Note: the PDK is modified. The flow below ran on ASAP7 with modified .lib files, in which the cells' delays, pin capacitances and power were randomly rescaled. The results are therefore not those of the original ASAP7. The other PDK files (.lef, .gds, wire RC) are unchanged.

$ cat config.mk
export PLATFORM = asap7
export DESIGN_NAME = hyperram_arbiter
export DESIGN_NICKNAME = d
export VERILOG_FILES = /design/src/rtl/hyperram_arbiter_pkg.sv /design/src/rtl/hyperram_arbiter.sv
export SDC_FILE = /design/constraint.sdc
export NUM_CORES = 1
export LEC_CHECK = 0
export BC_NLDM_LIB_FILES = /design/modified/asap7sc7p5t_AO_RVT_FF_nldm_211120.lib /design/modified/asap7sc7p5t_INVBUF_RVT_FF_nldm_220122.lib /design/modified/asap7sc7p5t_OA_RVT_FF_nldm_211120.lib /design/modified/asap7sc7p5t_SIMPLE_RVT_FF_nldm_211120.lib /design/modified/asap7sc7p5t_SEQ_RVT_FF_nldm_220123.lib
export BUFFER_PORTS_ARGS = -buffer_cell BUFx4_ASAP7_75t_R
export CAP_MARGIN = 20
export CORE_ASPECT_RATIO = 2
export CORE_MARGIN = 1
export CORE_UTILIZATION = 50
export CORNER = BC
export DETAILED_ROUTE_END_ITERATION = 10
export GPL_TIMING_DRIVEN = 0
export PLACE_DENSITY = 0.83
export SLEW_MARGIN = 20
export SYNTH_ARGS = -nofsm -noshare
export SYNTH_HDL_FRONTEND = slang
export SYNTH_SLANG_ARGS = --single-unit
$ cat constraint.sdc
# times in ps, capacitances in fF
create_clock -name iClk -period 295 [get_ports iClk]
set_clock_uncertainty 15 [all_clocks]
set_input_delay 14.75 -clock iClk [delete_from_list [all_inputs] [get_ports iClk]]
set_output_delay 14.75 -clock iClk [all_outputs]
set_load 2 [all_outputs]
$ cat src/rtl/hyperram_arbiter_pkg.sv
// ---------------------------------------------------------------------------
// hyperram_arbiter_pkg
// Shared constants for the HyperRAM arbiter and its op controller:
//   - op controller opcodes (oOpReq encoding)
//   - arbiter FSM state encodings
//   - bus widths and a helper that maps a granted port to its memory opcode
// ---------------------------------------------------------------------------
package hyperram_arbiter_pkg;

    localparam int ADDR_W = 23;
    localparam int DATA_W = 128;

    // Opcodes understood by the HyperRAM op controller
    localparam logic [2:0] OP_HW_RESET = 3'b000;
    localparam logic [2:0] OP_RD_REG   = 3'b001;
    localparam logic [2:0] OP_WR_REG   = 3'b010;
    localparam logic [2:0] OP_RD_MEM   = 3'b011;
    localparam logic [2:0] OP_WR_MEM   = 3'b100;

    // Arbiter FSM states
    localparam logic [2:0] ST_POR_WAIT = 3'd0;
    localparam logic [2:0] ST_INIT_RST = 3'd1;
    localparam logic [2:0] ST_INIT_CFG = 3'd2;
    localparam logic [2:0] ST_IDLE     = 3'd3;
    localparam logic [2:0] ST_ISSUE    = 3'd4;
    localparam logic [2:0] ST_RELEASE  = 3'd5;

    // Memory opcode for the granted requester
    function automatic logic [2:0] mem_opcode(input logic is_write);
        return is_write ? OP_WR_MEM : OP_RD_MEM;
    endfunction

endpackage

$ cat src/rtl/hyperram_arbiter.sv
// ---------------------------------------------------------------------------
// hyperram_arbiter
// Arbitrates one write requester and one read requester onto a HyperRAM op
// controller. After reset it waits POR_CYCLES, issues a HW reset op and a
// register-write (config) op, then serves requests round-robin. Each issued
// op is bounded by TIMEOUT_CYCLES; a timeout sets the sticky oErr and still
// acknowledges the requester so nothing upstream stalls.
//
// Ports
//   iClk, iRstN              clock, asynchronous active-low reset
//   iWrReq/iWrAddr/iWrData   write request (held until oWrAck), addr/data
//   oWrAck                   1-cycle pulse, write completed
//   iRdReq/iRdAddr           read request (held until oRdAck), addr
//   oRdAck/oRdData           1-cycle pulse, registered read data
//   oEn/oOpReq               op enable and opcode to the op controller
//   oOpMemAddr/oOpMemData    address/write data for the issued op
//   iRdData/iOpDone          read data and completion from the op controller
//   oReady                   init sequence finished, accepting requests
//   oErr                     sticky: some op timed out
// ---------------------------------------------------------------------------
module hyperram_arbiter
    import hyperram_arbiter_pkg::*;
#(
    parameter int POR_CYCLES     = 32768,
    parameter int TIMEOUT_CYCLES = 4096
) (
    input  logic         iClk,
    input  logic         iRstN,
    input  logic         iWrReq,
    input  logic [22:0]  iWrAddr,
    input  logic [127:0] iWrData,
    output logic         oWrAck,
    input  logic         iRdReq,
    input  logic [22:0]  iRdAddr,
    output logic         oRdAck,
    output logic [127:0] oRdData,
    output logic         oEn,
    output logic [2:0]   oOpReq,
    output logic [22:0]  oOpMemAddr,
    output logic [127:0] oOpMemData,
    input  logic [127:0] iRdData,
    input  logic         iOpDone,
    output logic         oReady,
    output logic         oErr
);

    localparam int POR_W = (POR_CYCLES > 1) ? $clog2(POR_CYCLES) : 1;
    localparam int TMO_W = (TIMEOUT_CYCLES > 1) ? $clog2(TIMEOUT_CYCLES) : 1;
    localparam logic [POR_W-1:0] POR_LAST = POR_W'(POR_CYCLES - 1);
    localparam logic [TMO_W-1:0] TMO_LAST = TMO_W'(TIMEOUT_CYCLES - 1);

    logic [2:0]         r_state;
    logic [POR_W-1:0]   r_por_cnt;
    logic [TMO_W-1:0]   r_tmo_cnt;
    logic               r_en;
    logic [2:0]         r_op;
    logic [ADDR_W-1:0]  r_addr;
    logic [DATA_W-1:0]  r_data;
    logic [DATA_W-1:0]  r_rd_data;
    logic               r_wr_ack;
    logic               r_rd_ack;
    logic               r_ready;
    logic               r_err;
    logic               r_gnt_wr;   // granted port of the op in flight
    logic               r_prio_rd;  // tie-break goes to read when set

    logic               w_any_req;
    logic               w_grant_wr;
    logic               w_tmo_hit;
    logic [2:0]         w_stage_op;

    assign w_any_req  = iWrReq | iRdReq;
    // Write wins when alone, or on a tie when read does not hold priority.
    assign w_grant_wr = iWrReq & (~iRdReq | ~r_prio_rd);
    assign w_tmo_hit  = (r_tmo_cnt == TMO_LAST);

    always_comb begin
        w_stage_op = OP_HW_RESET;
        case (r_state)
            ST_INIT_CFG: w_stage_op = OP_WR_REG;
            ST_ISSUE:    w_stage_op = mem_opcode(r_gnt_wr);
            default:     w_stage_op = OP_HW_RESET;
        endcase
    end

    always_ff @(posedge iClk or negedge iRstN) begin
        if (!iRstN) begin
            r_state   <= ST_POR_WAIT;
            r_por_cnt <= '0;
            r_tmo_cnt <= '0;
            r_en      <= 1'b0;
            r_op      <= '0;
            r_addr    <= '0;
            r_data    <= '0;
            r_rd_data <= '0;
            r_wr_ack  <= 1'b0;
            r_rd_ack  <= 1'b0;
            r_ready   <= 1'b0;
            r_err     <= 1'b0;
            r_gnt_wr  <= 1'b0;
            r_prio_rd <= 1'b0;
        end else begin
            r_wr_ack <= 1'b0;
            r_rd_ack <= 1'b0;

            case (r_state)
                ST_POR_WAIT: begin
                    if (r_por_cnt == POR_LAST) begin
                        r_por_cnt <= '0;
                        r_state   <= ST_INIT_RST;
                    end else begin
                        r_por_cnt <= r_por_cnt + 1'b1;
                    end
                end

                // The three op-driving states share one handshake: the
                // first cycle in the state raises oEn and clears the
                // timeout counter; after that, done or timeout ends the op.
                // iOpDone is only looked at while oEn is high.
                ST_INIT_RST, ST_INIT_CFG, ST_ISSUE: begin
                    if (!r_en) begin
                        r_en      <= 1'b1;
                        r_op      <= w_stage_op;
                        r_tmo_cnt <= '0;
                    end else if (iOpDone || w_tmo_hit) begin
                        r_en <= 1'b0;
                        if (!iOpDone) begin
                            r_err <= 1'b1;
                        end
                        case (r_state)
                            ST_INIT_RST: begin
                                if (iOpDone) begin
                                    r_state <= ST_INIT_CFG;
                                end else begin
                                    // A stuck init is abandoned; oErr flags it.
                                    r_ready <= 1'b1;
                                    r_state <= ST_IDLE;
                                end
                            end
                            ST_INIT_CFG: begin
                                r_ready <= 1'b1;
                                r_state <= ST_IDLE;
                            end
                            default: begin
                                if (r_gnt_wr) begin
                                    r_wr_ack <= 1'b1;
                                end else begin
                                    r_rd_ack <= 1'b1;
                                    // On timeout the previous read data is kept.
                                    if (iOpDone) begin
                                        r_rd_data <= iRdData;
                                    end
                                end
                                r_state <= ST_RELEASE;
                            end
                        endcase
                    end else begin
                        r_tmo_cnt <= r_tmo_cnt + 1'b1;
                    end
                end

                ST_IDLE: begin
                    if (w_any_req) begin
                        r_gnt_wr  <= w_grant_wr;
                        r_prio_rd <= w_grant_wr;
                        if (w_grant_wr) begin
                            r_addr <= iWrAddr;
                            r_data <= iWrData;
                        end else begin
                            r_addr <= iRdAddr;
                        end
                        r_state <= ST_ISSUE;
                    end
                end

                // One dead cycle so the acked requester can drop its request
                // before the next arbitration.
                ST_RELEASE: begin
                    r_state <= ST_IDLE;
                end

                default: begin
                    r_state <= ST_POR_WAIT;
                end
            endcase
        end
    end

    assign oEn        = r_en;
    assign oOpReq     = r_op;
    assign oOpMemAddr = r_addr;
    assign oOpMemData = r_data;
    assign oRdData    = r_rd_data;
    assign oWrAck     = r_wr_ack;
    assign oRdAck     = r_rd_ack;
    assign oReady     = r_ready;
    assign oErr       = r_err;

endmodule

$ cat asap7_excerpts/config.mk
# Excerpt of asap7/config.mk
# The design's config.mk overrides what is set with ?=.
export DONT_USE_CELLS          = *x1p*_ASAP7* *xp*_ASAP7*
export DONT_USE_CELLS          += SDF* ICG*
export IO_PLACER_H             ?= M4
export IO_PLACER_V             ?= M5
export PLACE_DENSITY ?= 0.60
export MIN_ROUTING_LAYER       ?= M2
export MIN_CLK_ROUTING_LAYER   ?= M4
export MAX_ROUTING_LAYER       ?= M7
$ cat asap7_excerpts/tech.lef
# Excerpt of asap7/lef/asap7_tech_1x_201209.lef
LAYER M2
  TYPE ROUTING ;
  DIRECTION HORIZONTAL ;
  WIDTH 0.018 ;
  PITCH 0.045 0.036 ;
END M2
LAYER M3
  TYPE ROUTING ;
  DIRECTION VERTICAL ;
  PITCH 0.036 ;
  WIDTH 0.018 ;
END M3
LAYER M4
  TYPE ROUTING ;
  DIRECTION HORIZONTAL ;
  PITCH 0.048 ;
  WIDTH 0.024 ;
END M4
LAYER M5
  TYPE ROUTING ;
  DIRECTION VERTICAL ;
  PITCH 0.048 ;
  WIDTH 0.024 ;
END M5
LAYER M6
  TYPE ROUTING ;
  DIRECTION HORIZONTAL ;
  PITCH 0.064 ;
  WIDTH 0.032 ;
END M6
LAYER M7
  TYPE ROUTING ;
  DIRECTION VERTICAL ;
  PITCH 0.064 ;
  WIDTH 0.032 ;
  TYPE ROUTING ;
  DIRECTION VERTICAL ;
END M7
# Excerpt of asap7/lef/asap7sc7p5t_28_R_1x_220121a.lef
SITE asap7sc7p5t
  CLASS CORE ;
  SIZE 0.054 BY 0.270 ;
END asap7sc7p5t
$ cat asap7_excerpts/setRC.tcl
# Excerpt of asap7/setRC.tcl
# kohm/um and fF/um, for estimates until the routed wires are extracted.
set_layer_rc -layer M2 -resistance 4.62311E-02 -capacitance 1.84542E-01
set_layer_rc -layer M3 -resistance 3.63251E-02 -capacitance 1.53955E-01
set_layer_rc -layer M4 -resistance 2.03083E-02 -capacitance 1.89434E-01
set_layer_rc -layer M5 -resistance 1.93005E-02 -capacitance 1.71593E-01
set_layer_rc -layer M6 -resistance 1.18619E-02 -capacitance 1.76146E-01
set_layer_rc -layer M7 -resistance 1.25311E-02 -capacitance 1.47030E-01
set_wire_rc -signal -resistance 3.23151E-02 -capacitance 1.73323E-01
set_wire_rc -clock -resistance 5.13971E-02 -capacitance 1.44549E-01
$ cat asap7_excerpts/modified/cells.lib
/* modified .lib: these are not the original PDK's values */
/* An excerpt, not the whole library; the values are the modified ones that the flow read. It holds,
   for a selection of cell families, the type with the most total area after synthesis. It also
   covers part of the worst setup path after synthesis. Delay tables are given for some arcs of that
   path, cut to the rows and columns near its slews and loads. Of an arc's conditions, only those
   that set its delay on the path are kept. Further tables are examples, with their first few index
   points only. All files have the units and conditions of the first. Everything else is left out.
   */
/* /design/modified/asap7sc7p5t_AO_RVT_FF_nldm_211120.lib (modified) */
library (asap7sc7p5t_AO_RVT_FF_nldm_211120) {
  delay_model : table_lookup;
  capacitive_load_unit (1,ff);
  leakage_power_unit : "1pW";
  time_unit : "1ps";
  voltage_unit : "1V";
  input_threshold_pct_fall : 50;
  input_threshold_pct_rise : 50;
  nom_voltage : 0.77;
  output_threshold_pct_fall : 50;
  output_threshold_pct_rise : 50;
  slew_lower_threshold_pct_fall : 10;
  slew_lower_threshold_pct_rise : 10;
  slew_upper_threshold_pct_fall : 90;
  slew_upper_threshold_pct_rise : 90;
  lu_table_template (delay_template_7x7_x1) {
    variable_1 : input_net_transition;
    variable_2 : total_output_net_capacitance;
  }
  power_lut_template (power_template_7x7_x1) {
    variable_1 : input_transition_time;
    variable_2 : total_output_net_capacitance;
  }
  cell (AO21x1_ASAP7_75t_R) {
    area : 0.08748;
    leakage_power () {
      value : 50.8494;
    }
    pin (Y) {
      direction : output;
      function : "(A1 * A2) + (B)";
      max_capacitance : 46.08;
      internal_power () {
        related_pin : "B";
        when : "(!A1 * !A2)";
        rise_power (power_template_7x7_x1) {
          index_1 ("5, 10");
          index_2 ("0.72, 1.44");
          values ( \
            "0.160686, 0.168246", \
            "0.152971, 0.159191" \
          );
        }
      }
    }
    pin (A1) {
      direction : input;
      capacitance : 0.595208;
      rise_capacitance : 0.595208;
      fall_capacitance : 0.587133;
    }
    pin (A2) {
      direction : input;
      capacitance : 0.608806;
      rise_capacitance : 0.608806;
      fall_capacitance : 0.608641;
    }
    pin (B) {
      direction : input;
      capacitance : 0.609084;
      rise_capacitance : 0.601745;
      fall_capacitance : 0.609084;
    }
  }
  cell (AO32x1_ASAP7_75t_R) {
    area : 0.11664;
    pin (Y) {
      direction : output;
      function : "(A1 * A2 * A3) + (B1 * B2)";
      max_capacitance : 46.08;
      timing () {
        related_pin : "B1";
        timing_sense : positive_unate;
        timing_type : combinational;
        when : "(A1 * A2 * !A3 * B2)";
        cell_rise (delay_template_7x7_x1) {
          index_1 ("5, 10, 20");
          index_2 ("0.72, 1.44, 2.88");
          values ( \
            "22.7244, 26.4776, 32.7429", \
            "24.7363, 28.4816, 34.7533", \
            "28.3387, 32.0772, 38.3441" \
          );
        }
      }
    }
    pin (A1) {
      direction : input;
      capacitance : 0.533696;
      rise_capacitance : 0.528992;
      fall_capacitance : 0.533696;
    }
    pin (A2) {
      direction : input;
      capacitance : 0.450948;
      rise_capacitance : 0.450948;
      fall_capacitance : 0.447732;
    }
    pin (A3) {
      direction : input;
      capacitance : 0.49675;
      rise_capacitance : 0.49675;
      fall_capacitance : 0.493279;
    }
    pin (B1) {
      direction : input;
      capacitance : 0.466473;
      rise_capacitance : 0.465753;
      fall_capacitance : 0.466473;
    }
    pin (B2) {
      direction : input;
      capacitance : 0.425365;
      rise_capacitance : 0.425365;
      fall_capacitance : 0.420437;
    }
  }
}
/* /design/modified/asap7sc7p5t_INVBUF_RVT_FF_nldm_220122.lib (modified) */
library (asap7sc7p5t_INVBUF_RVT_FF_nldm_211120) {
  lu_table_template (delay_template_7x7_x1) {
    variable_1 : input_net_transition;
    variable_2 : total_output_net_capacitance;
  }
  power_lut_template (power_template_7x7_x1) {
    variable_1 : input_transition_time;
    variable_2 : total_output_net_capacitance;
  }
  cell (BUFx2_ASAP7_75t_R) {
    area : 0.0729;
    leakage_power () {
      value : 65.2339;
    }
    pin (Y) {
      direction : output;
      function : "A";
      max_capacitance : 92.16;
    }
    pin (A) {
      direction : input;
      capacitance : 0.68668;
      rise_capacitance : 0.68668;
      fall_capacitance : 0.68628;
    }
  }
  cell (BUFx6f_ASAP7_75t_R) {
    area : 0.1458;
    pin (Y) {
      direction : output;
      function : "A";
      max_capacitance : 184.32;
      timing () {
        related_pin : "A";
        timing_sense : positive_unate;
        timing_type : combinational;
        cell_fall (delay_template_7x7_x1) {
          index_1 ("10, 20, 40");
          index_2 ("11.52, 23.04");
          values ( \
            "18.4548, 23.501", \
            "21.6268, 26.6702", \
            "26.443, 31.5952" \
          );
        }
      }
    }
    pin (A) {
      direction : input;
      capacitance : 1.58646;
      rise_capacitance : 1.58646;
      fall_capacitance : 1.58225;
    }
  }
  cell (INVx1_ASAP7_75t_R) {
    area : 0.04374;
    leakage_power () {
      value : 26.4191;
    }
    pin (Y) {
      direction : output;
      function : "!A";
      max_capacitance : 46.08;
      internal_power () {
        related_pin : "A";
        rise_power (power_template_7x7_x1) {
          index_1 ("5, 10");
          index_2 ("0.72, 1.44, 2.88");
          values ( \
            "0.146747, 0.151136, 0.154737", \
            "0.141292, 0.143934, 0.146607" \
          );
        }
      }
    }
    pin (A) {
      direction : input;
      capacitance : 0.717902;
      rise_capacitance : 0.717862;
      fall_capacitance : 0.717902;
    }
  }
  cell (INVx2_ASAP7_75t_R) {
    area : 0.05832;
    pin (Y) {
      direction : output;
      function : "!A";
      max_capacitance : 92.16;
      timing () {
        related_pin : "A";
        timing_sense : negative_unate;
        timing_type : combinational;
        cell_rise (delay_template_7x7_x1) {
          index_1 ("10, 20");
          index_2 ("1.44, 2.88, 5.76");
          values ( \
            "5.6497, 7.67634, 11.0974", \
            "7.43306, 10.1366, 14.255" \
          );
        }
      }
    }
    pin (A) {
      direction : input;
      capacitance : 1.38647;
      rise_capacitance : 1.38546;
      fall_capacitance : 1.38647;
    }
  }
}
/* /design/modified/asap7sc7p5t_OA_RVT_FF_nldm_211120.lib (modified) */
library (asap7sc7p5t_OA_RVT_FF_nldm_211120) {
  lu_table_template (delay_template_7x7_x1) {
    variable_1 : input_net_transition;
    variable_2 : total_output_net_capacitance;
  }
  cell (OA211x2_ASAP7_75t_R) {
    area : 0.11664;
    leakage_power () {
      value : 85.6986;
    }
    pin (Y) {
      direction : output;
      function : "(A1 * B * C) + (A2 * B * C)";
      max_capacitance : 92.16;
      timing () {
        related_pin : "A1";
        timing_sense : positive_unate;
        timing_type : combinational;
        cell_fall (delay_template_7x7_x1) {
          index_1 ("20, 40");
          index_2 ("1.44, 2.88, 5.76");
          values ( \
            "28.6018, 31.7163, 36.7893", \
            "33.1863, 36.361, 41.4761" \
          );
        }
      }
    }
    pin (A1) {
      direction : input;
      capacitance : 0.665634;
      rise_capacitance : 0.660066;
      fall_capacitance : 0.665634;
    }
    pin (A2) {
      direction : input;
      capacitance : 0.701615;
      rise_capacitance : 0.701182;
      fall_capacitance : 0.701615;
    }
    pin (B) {
      direction : input;
      capacitance : 0.537531;
      rise_capacitance : 0.537531;
      fall_capacitance : 0.529258;
    }
    pin (C) {
      direction : input;
      capacitance : 0.550131;
      rise_capacitance : 0.550131;
      fall_capacitance : 0.540145;
    }
  }
}
/* /design/modified/asap7sc7p5t_SIMPLE_RVT_FF_nldm_211120.lib (modified) */
library (asap7sc7p5t_SIMPLE_RVT_FF_nldm_250407) {
  lu_table_template (delay_template_7x7) {
    variable_1 : input_net_transition;
    variable_2 : total_output_net_capacitance;
  }
  cell (AND2x2_ASAP7_75t_R) {
    area : 0.08748;
    cell_leakage_power : 42.0392;
    leakage_power () {
      value : 42.0392;
    }
    pin (Y) {
      direction : output;
      function : "(A * B)";
      max_capacitance : 92.16;
      timing () {
        related_pin : "A";
        timing_sense : positive_unate;
        timing_type : combinational;
        cell_rise (delay_template_7x7) {
          index_1 ("5, 10");
          index_2 ("1.44, 2.88");
          values ( \
            "12.4608, 14.5945", \
            "13.2926, 15.4242" \
          );
        }
      }
    }
    pin (A) {
      direction : input;
      capacitance : 0.757806;
      rise_capacitance : 0.757806;
      fall_capacitance : 0.742676;
    }
    pin (B) {
      direction : input;
      capacitance : 0.773195;
      rise_capacitance : 0.772026;
      fall_capacitance : 0.773195;
    }
  }
  cell (NAND2x1_ASAP7_75t_R) {
    area : 0.08748;
    cell_leakage_power : 27.7487;
    leakage_power () {
      value : 27.7487;
    }
    pin (Y) {
      direction : output;
      function : "(!A) + (!B)";
      max_capacitance : 46.08;
      timing () {
        related_pin : "A";
        timing_sense : negative_unate;
        timing_type : combinational;
        cell_rise (delay_template_7x7) {
          index_1 ("5, 10");
          index_2 ("0.72, 1.44");
          values ( \
            "5.9713, 7.51304", \
            "7.23336, 8.78431" \
          );
        }
      }
    }
    pin (A) {
      direction : input;
      capacitance : 1.19767;
      rise_capacitance : 1.19767;
      fall_capacitance : 1.16029;
    }
    pin (B) {
      direction : input;
      capacitance : 1.19941;
      rise_capacitance : 1.19762;
      fall_capacitance : 1.19941;
    }
  }
  cell (NOR2x1_ASAP7_75t_R) {
    area : 0.08748;
    cell_leakage_power : 33.0285;
    leakage_power () {
      value : 33.0285;
    }
    pin (Y) {
      direction : output;
      function : "(!A * !B)";
      max_capacitance : 46.08;
      timing () {
        related_pin : "A";
        timing_sense : negative_unate;
        timing_type : combinational;
        cell_rise (delay_template_7x7) {
          index_1 ("5, 10");
          index_2 ("0.72, 1.44");
          values ( \
            "8.3746, 10.7062", \
            "9.87886, 12.2849" \
          );
        }
      }
    }
    pin (A) {
      direction : input;
      capacitance : 1.34001;
      rise_capacitance : 1.29488;
      fall_capacitance : 1.34001;
    }
    pin (B) {
      direction : input;
      capacitance : 1.35815;
      rise_capacitance : 1.35815;
      fall_capacitance : 1.35574;
    }
  }
  cell (OR3x1_ASAP7_75t_R) {
    area : 0.08748;
    cell_leakage_power : 50.2366;
    leakage_power () {
      value : 50.2366;
    }
    pin (Y) {
      direction : output;
      function : "(A) + (B) + (C)";
      max_capacitance : 46.08;
    }
    pin (A) {
      direction : input;
      capacitance : 0.908636;
      rise_capacitance : 0.908636;
      fall_capacitance : 0.906929;
    }
    pin (B) {
      direction : input;
      capacitance : 0.85233;
      rise_capacitance : 0.836029;
      fall_capacitance : 0.85233;
    }
    pin (C) {
      direction : input;
      capacitance : 0.898313;
      rise_capacitance : 0.880097;
      fall_capacitance : 0.898313;
    }
  }
  cell (OR4x2_ASAP7_75t_R) {
    area : 0.11664;
    pin (Y) {
      direction : output;
      function : "(A) + (B) + (C) + (D)";
      max_capacitance : 92.16;
      timing () {
        related_pin : "B";
        timing_sense : positive_unate;
        timing_type : combinational;
        cell_fall (delay_template_7x7) {
          index_1 ("20, 40");
          index_2 ("5.76, 11.52");
          values ( \
            "39.3855, 47.5504", \
            "43.5965, 51.7945" \
          );
        }
      }
    }
    pin (A) {
      direction : input;
      capacitance : 0.913165;
      rise_capacitance : 0.913165;
      fall_capacitance : 0.911569;
    }
    pin (B) {
      direction : input;
      capacitance : 0.853418;
      rise_capacitance : 0.837159;
      fall_capacitance : 0.853418;
    }
    pin (C) {
      direction : input;
      capacitance : 0.850239;
      rise_capacitance : 0.833287;
      fall_capacitance : 0.850239;
    }
    pin (D) {
      direction : input;
      capacitance : 0.875304;
      rise_capacitance : 0.856258;
      fall_capacitance : 0.875304;
    }
  }
  cell (OR5x2_ASAP7_75t_R) {
    area : 0.13122;
    pin (Y) {
      direction : output;
      function : "(A) + (B) + (C) + (D) + (E)";
      max_capacitance : 92.16;
      timing () {
        related_pin : "B";
        timing_sense : positive_unate;
        timing_type : combinational;
        cell_fall (delay_template_7x7) {
          index_1 ("40, 80");
          index_2 ("5.76, 11.52");
          values ( \
            "49.0184, 57.8052", \
            "56.2678, 65.2188" \
          );
        }
      }
    }
    pin (A) {
      direction : input;
      capacitance : 0.788496;
      rise_capacitance : 0.788496;
      fall_capacitance : 0.786409;
    }
    pin (B) {
      direction : input;
      capacitance : 0.726335;
      rise_capacitance : 0.710535;
      fall_capacitance : 0.726335;
    }
    pin (C) {
      direction : input;
      capacitance : 0.72357;
      rise_capacitance : 0.706809;
      fall_capacitance : 0.72357;
    }
    pin (D) {
      direction : input;
      capacitance : 0.723398;
      rise_capacitance : 0.705596;
      fall_capacitance : 0.723398;
    }
    pin (E) {
      direction : input;
      capacitance : 0.78174;
      rise_capacitance : 0.762915;
      fall_capacitance : 0.78174;
    }
  }
  cell (TIEHIx1_ASAP7_75t_R) {
    area : 0.04374;
    cell_leakage_power : 0.484314;
    leakage_power () {
      value : 0.484314;
    }
    pin (H) {
      direction : output;
      function : "1";
    }
  }
  cell (XOR2x2_ASAP7_75t_R) {
    area : 0.16038;
    cell_leakage_power : 69.3968;
    leakage_power () {
      value : 69.3968;
    }
    pin (Y) {
      direction : output;
      function : "(A * !B) + (!A * B)";
      max_capacitance : 92.16;
      timing () {
        related_pin : "A";
        timing_sense : non_unate;
        timing_type : combinational;
        cell_rise (delay_template_7x7) {
          index_1 ("5, 10");
          index_2 ("1.44, 2.88");
          values ( \
            "19.7156, 21.9221", \
            "20.9679, 23.178" \
          );
        }
      }
    }
    pin (A) {
      direction : input;
      capacitance : 1.35432;
      rise_capacitance : 1.24946;
      fall_capacitance : 1.35432;
    }
    pin (B) {
      direction : input;
      capacitance : 1.47117;
      rise_capacitance : 1.47117;
      fall_capacitance : 1.46227;
    }
  }
}
/* /design/modified/asap7sc7p5t_SEQ_RVT_FF_nldm_220123.lib (modified) */
library (asap7sc7p5t_SEQ_RVT_FF_nldm_220123) {
  lu_table_template (delay_template_7x7) {
    variable_1 : input_net_transition;
    variable_2 : total_output_net_capacitance;
  }
  power_lut_template (passive_power_template_7x1) {
    variable_1 : input_transition_time;
  }
  cell (DFFASRHQNx1_ASAP7_75t_R) {
    area : 0.37908;
    leakage_power () {
      value : 122.029;
    }
    pin (QN) {
      direction : output;
      function : "IQN";
      max_capacitance : 46.08;
      timing () {
        related_pin : "CLK";
        timing_sense : non_unate;
        timing_type : rising_edge;
        cell_fall (delay_template_7x7) {
          index_1 ("5, 10");
          index_2 ("1.44, 2.88, 5.76");
          values ( \
            "47.72, 55.1728, 66.5401", \
            "49.5339, 56.9875, 68.3514" \
          );
        }
      }
    }
    pin (CLK) {
      direction : input;
      capacitance : 0.503152;
      rise_capacitance : 0.503152;
      fall_capacitance : 0.502958;
      internal_power () {
        when : "(!D * !RESETN * !SETN * !QN)";
        rise_power (passive_power_template_7x1) {
          index_1 ("5, 10");
          values ( \
            "0.36126, 0.356033" \
          );
        }
      }
    }
    pin (D) {
      direction : input;
      capacitance : 0.623429;
      rise_capacitance : 0.623429;
      fall_capacitance : 0.620511;
    }
    pin (RESETN) {
      direction : input;
      capacitance : 0.802909;
      rise_capacitance : 0.802909;
      fall_capacitance : 0.800303;
    }
    pin (SETN) {
      direction : input;
      capacitance : 1.16446;
      rise_capacitance : 1.16211;
      fall_capacitance : 1.16446;
    }
    ff (IQN,IQNN) {
      clear : "!SETN";
      clocked_on : "CLK";
      next_state : "!D";
      preset : "!RESETN";
    }
  }
}
# results with the modified .lib
* After elaboration in Yosys (flattened, before gate mapping)
Index checks and enable logic that the tools add are counted.
** Operators by class
- Add/subtract/negate cells :: 2
- Equality and inequality tests :: 13
- Muxes and demuxes :: 27
- Bitwise operators :: 8
- Reductions and logical operators :: 13
** Operators by type and width (count)
- 12-bit two-way mux :: 2
- 23-bit two-way mux :: 1
- 15-bit by 1-bit adder with 15-bit output (second input constant) :: 1
- 15-bit == test (second input constant) :: 1
- 15-bit two-way mux :: 1
- 3-bit two-way mux :: 5
- 1-bit two-way mux :: 14
- 12-bit by 1-bit adder with 12-bit output (second input constant) :: 1
- 12-bit == test (second input constant) :: 1
- 2-bit inequality test (second input constant) :: 6
- 3-bit case mux with 2 select lines :: 2
- 3-bit case mux with 4 select lines :: 1
- 4-bit AND reduction :: 2
- 3-bit by 2-bit == test with 1-bit output (second input constant) :: 2
- 3-bit == test (second input constant) :: 2
- 2-bit AND reduction :: 3
- 6-bit AND reduction :: 1
- 1-bit NOT :: 5
- 5-bit AND reduction :: 1
- 3-bit by 1-bit == test with 1-bit output (second input constant) :: 1
- 3-bit zero test :: 1
- 3-bit AND reduction :: 1
- 3-bit OR reduction :: 1
- 1-bit OR :: 2
- 5 further kinds :: 5
** Word-level totals
- Register bits after elaboration :: 318
- Output and inout port bits :: 287

* Logic depth before layout (Yosys ltp)
- Depth after elaboration :: 6
- Mapped depth :: 8
- Gate-level depth less buffers :: 5

* Least setup slack after synthesis
OpenSTA, ideal clock, no wires.
- Path kind :: flip-flop to flip-flop
- Start :: reg r_tmo_cnt[1]
- End :: reg r_tmo_cnt[3]
- Library setup time :: 17.9 ps
- Arrival :: 240.1 ps
- Data required time :: 262.1 ps
- Setup slack :: 22.0 ps
- Cell stages (with the launch flop) :: 7
- Buffers on the path :: 1
- Cells stage by stage :: DFFASRHQNx1 -> OR5x2 -> OR4x2 -> OA211x2 -> BUFx6f -> INVx2 -> AO32x1
** On the way
- Word-level cells in the longest chain between the ends :: 4
- Elaborated cells between the ends (all ways) :: 7
- Those cells by class :: 1 x add/sub; 2 x eq/ne; 2 x mux; 2 x reduce/logical
** RTL lines
- from (decl) :: line hyperram_arbiter.sv:54 : logic [TMO_W-1:0] r_tmo_cnt;
- from (signal assigned) :: line hyperram_arbiter.sv:158 : r_tmo_cnt <= r_tmo_cnt + 1'b1;
- parallel branches: the longest is 4 deep, another holds 12-bit by 1-bit adder with 12-bit output
Parallel ways; which one is timed is not known. The select of a mux whose other input is x is not followed.
A chain may end at the register's enable or synchronous reset.

* The excerpt's cells in the synthesized netlist
** Instances and area
- DFFASRHQNx1 :: count 318, total area 120.547 sq um
- AO21x1 :: count 266, total area 23.270 sq um
- INVx1 :: count 324, total area 14.172 sq um
- NOR2x1 :: count 137, total area 11.985 sq um
- AND2x2 :: count 135, total area 11.810 sq um
- BUFx2 :: count 71, total area 5.176 sq um
- OA211x2 :: count 28, total area 3.266 sq um
- NAND2x1 :: count 25, total area 2.187 sq um
- XOR2x2 :: count 11, total area 1.764 sq um
- OR3x1 :: count 13, total area 1.137 sq um
- BUFx6f :: count 2, total area 0.292 sq um
- AO32x1 :: count 2, total area 0.233 sq um
- OR5x2 :: count 1, total area 0.131 sq um
- OR4x2 :: count 1, total area 0.117 sq um
- INVx2 :: count 1, total area 0.058 sq um
- TIEHIx1 :: count 1, total area 0.044 sq um
- types not in the excerpt (18) :: count 99, total area 11.649 sq um
- all cells :: count 1435, total area 207.838 sq um

* Slew, load and delay along the worst setup path after synthesis
OpenSTA, ideal clock, no wires.
** Launch
- Path kind :: flip-flop to flip-flop
- Clock arrival at the launching flip-flop :: 0.0 ps
** Arc by arc
- DFFASRHQNx1 :: timing arc CLK to QN, edges rise to fall, slew at the input 0.0 ps, fanout 5, output load 5.66 fF, cell delay 64.3 ps
- OR5x2 :: timing arc B to Y, edges fall to fall, slew at the input 47.2 ps, fanout 5, output load 6.05 fF, cell delay 50.8 ps
- OR4x2 :: timing arc B to Y, edges fall to fall, slew at the input 25.3 ps, fanout 7, output load 5.94 fF, cell delay 40.8 ps
- OA211x2 :: timing arc A1 to Y, edges fall to fall, slew at the input 22.6 ps, fanout 1, output load 1.58 fF, cell delay 29.5 ps
- BUFx6f :: timing arc A to Y, edges fall to fall, slew at the input 13.0 ps, fanout 10, output load 13.16 fF, cell delay 20.1 ps
- INVx2 :: timing arc A to Y, edges fall to rise, slew at the input 15.3 ps, fanout 4, output load 3.36 fF, cell delay 9.6 ps
- AO32x1 :: timing arc B1 to Y, edges rise to rise, slew at the input 12.2 ps, fanout 1, output load 0.62 fF, cell delay 25.0 ps
** End of the path
- Arrival :: 240.1 ps
- Data required time :: 262.1 ps
- Setup slack :: 22.0 ps

# results with the modified .lib
==> parameters.txt <==
Parameter                              Value

Logic synthesis
  Summed instance area of the synthesized netlist    208 um2
  Synth warn    1
  Sequential share of the synthesized area    58.0%
  Gate Count Post-Synth    1435
  Cells taking the most area after synthesis    DFFASRHQNx1 58%, AO21x1 11%, INVx1 6.8%
  Library cells used by synthesis    34
  Yosys reg bits    318
  Async set-reset flop share out of synthesis    100%
  Cell type contributing the most total cell area after synthesis    DFFASRHQNx1
  Synth Area per Inst    0.145 um2
  Post-synth top flop    DFFASRHQNx1
  Yosys top cell area share    58.0%

Routing
  Number of remaining DRC errors    0
  Detailed-router iteration count before antenna repair    4
  Mean routed wirelength per cell    2.89 um
  Iteration-0 DRC Markers    697
  Via count    26200
  Total routed wirelength    10800 um
  Number of nets still failing antenna checks after routing    0
  Vias per cell    7.04

CTS
  Clock latency at the later pin of the worst-skew pair    71 ps
  CTS Root Cell    BUFx8
  TritonCTS clock tree    done
  Count of clock tree sinks    318
  Buffers from clock root to sink, at most    3
  Number of levels in the clock H-tree    1
  Clock-pin slew on the worst setup and hold paths    25 ps
  Cts bufs inserted    14

Cells and area
  Area of all placed cells without fillers    379 um2
  Final cell count without fillers    3724
  Count of inserted antenna diode cells    0
  Final Core Density    92.1%
  Syn-to-layout area delta    82.2%
  Net count, final    3813
  Share of layout cells above drive strength 1    58.2%

Timing
  RSZ-0062 raised after global routing    yes
  Shortest clock period the worst path allows after layout    336 ps
  Worst slew pin tran    270 ps
  Setup TNS    -2392 ps
  Period utilisation layout    114%
  Final setup fails    170
  Maximum clock frequency    2.98 GHz
  Min setup slack post-route    -40.7 ps
  Final max-slew violation count    0
  Endpoints failing hold    29
  Worst hold slack across all endpoints    -17.5 ps
  Normalized max-slew margin    15.5%

Floorplan
  Floorplan die height    30.8 um
  Initial cell density of the core    50.6%
  Total number of placement rows    106
  Floorplan Core Area    411 um2
  Total die area    506 um2
  Top-level I/O count    594
  Die outline width    16.4 um

Worst setup path
  Req. time, crit path    374 ps
  Register-to-register setup slack    -6 ps
  Worst EP arrival    415 ps
  Slowest library cell on the worst path    BUFx2
  Delay of the slowest cell on the worst path    60 ps
  Sort of element at the start of the critical path    input pin
  CP Buf/Inv Count    8
  Top Family by Delay on Critical Path    buffers and inverters
  Most numerous cell on the critical path    BUFx2
  Kind of capture point of the worst setup path    asynchronous set/reset pin
  Critical path class    input pin to asynchronous set/reset pin
  Critical path, cell by cell    BUFx2 -> BUFx2 -> BUFx2 -> BUFx10 -> BUFx2 -> BUFx24 -> BUFx16f -> BUFx24
  Maximum fanout along the worst path    105

Outcome
  Status    finished, violations left
  Violations in the final reports    negative hold slack, negative setup slack

Global routing
  Total GRT Usage    17.3%
  Largest net degree at the start of global routing    106
  Overflow left after global routing    0
  Number of global-route vias before repair    18800
  Wire length of the first global-routing pass    11000 um

Power and ir drop
  Areal power density over the cells    28800 nW/um2
  Maximum VDD drop    11.4 mV
  Reported leakage power    142 nW

Placement
  Cells after DPL    2560
  Last weighted congestion value of the routability-driven placer    0.612
  Post-detail-place hpwl    5010 um
  DP Area    290 um2
  Count of input and output buffers    593

Run
  Max-capacitance violation count    0

Min path
  Type of the worst min-delay path    input pin to flop
[final cells by class]
class | instances | area [um2]
Timing Repair Buffer | 1738 | 145
Tie cell | 318 | 13.9
Clock inverter | 2 | 0.408
Multi-Input combinational cell | 717 | 67.5
Buffer | 74 | 5.86
Inverter | 325 | 14.2
Fill cell | 921 | 32.5
Clock buffer | 20 | 4.94
Sequential cell | 318 | 121
Tap cell | 212 | 6.18
[worst min-delay path: stages]
cell and delay, ps:
BUFx2 12, BUFx4 18, BUFx2 14, AND2x2 12
AO21x1 18
[final timing paths]
check / start / end / cells past startpoint
max: iRstN / r_tmo_cnt[11] / 8
min: iWrData[35] / oOpMemData[35] / 5
max reg2reg: r_state[2] / oOpMemData[24] / 9
min reg2reg: oErr / oErr / 1
max in group iClk: r_state[2] / oOpMemData[24] / 9
min in group asynchronous: iRstN / oOpMemData[31] / 5
[registers in the layout, summed over array words and instances, names as in the netlist]
signal	count
oEn	1
oErr	1
oOpMemAddr	23
oOpMemData	128
oOpReq	3
oRdAck	1
oRdData	128
oReady	1
oWrAck	1
r_por_cnt	15
r_prio_rd	1
r_state	3
r_tmo_cnt	12
[cells in the mapped netlist (3+ instances only)]
| master | instances |
|---|---|
| AND2x2 | 135 |
| AND3x1 | 10 |
| AO21x1 | 266 |
| AOI21x1 | 27 |
| BUFx2 | 71 |
| DFFASRHQNx1 | 318 |
| INVx1 | 324 |
| NAND2x1 | 25 |
| NOR2x1 | 137 |
| OA211x2 | 28 |
| OA21x2 | 10 |
| OAI21x1 | 10 |
| OAI22x1 | 7 |
| OR2x2 | 10 |
| OR3x1 | 13 |
| OR4x1 | 4 |
| OR5x1 | 3 |
| XNOR2x2 | 8 |
| XOR2x2 | 11 |
[cell usage in the layout, fill, tap and decap left out, types with 3 or more instances in the layout]
cell | synthesis | layout
BUFx8 | 0 | 5
OA21x2 | 10 | 10
OR5x1 | 3 | 3
XOR2x2 | 11 | 11
AOI21x1 | 27 | 27
AND3x1 | 10 | 10
XNOR2x2 | 8 | 8
OR2x2 | 10 | 10
TIEHIx1 | 1 | 318
NAND2x1 | 25 | 25
OAI22x1 | 7 | 7
NOR2x1 | 137 | 137
DFFASRHQNx1 | 318 | 318
BUFx16f | 0 | 13
OR3x1 | 13 | 13
AND2x2 | 135 | 135
OAI21x1 | 10 | 10
AO21x1 | 266 | 266
OR4x1 | 4 | 4
BUFx2 | 71 | 1193
INVx1 | 324 | 324
BUFx3 | 1 | 24
BUFx4 | 0 | 592
OA211x2 | 28 | 28
[metal layers]
layer / track usage, % / wire [um] / vias to the layer above
M7: 0 / 13 / -
M6: 0 / 18 / 4
M5: 3.35 / 600 / 24
M4: 10.3 / 2470 / 593
M3: 37.0 / 5190 / 4321
M2: 34.4 / 2480 / 13100
M1: - / - / 8183
[what timing repair did]
item | 4_1_cts | 5_1_grt
gates resized for setup | 0 | 21
setup endpoints to repair | 0 | 144
hold endpoints to repair | 453 | 283
hold buffers | 519 | 621
setup buffers | 0 | 2
[where the power goes]
| part | internal [mW] | total, mW | switching (mW) | leakage [nW] |
|---|---|---|---|---|
| Combinational | 3.74 | 6.08 | 2.34 | 114 |
| Clock | 0.780 | 1.36 | 0.576 | 3.77 |
| Sequential | 2.84 | 3.46 | 0.616 | 23.7 |
| Total | 7.36 | 10.9 | 3.53 | 142 |
[cell families after synthesis]
family,after synthesis,synth area share (%)
xor+xnor,19,1.47
flops,318,58.0
compound gates,356,16.4
buf+inv,399,9.52
simple gates,342,14.6
other cells,1,0.0210
[per-stage QoR]
step | hold WS, ps | setup slack, ps | power, mW
6_report | -17.5 | -40.7 | 10.9
5_1_grt | -20.5 | -10.0 | 11.0
4_1_cts | -42.5 | 3.34 | 10.0
3_5_place_dp | -0.0354 | 9.98 | 8.38
3_3_place_gp | 24.7 | 10.2 | 8.33
2_1_floorplan | -20.2 | 22.0 | 5.83
Power figures use the tool's default switching activity.
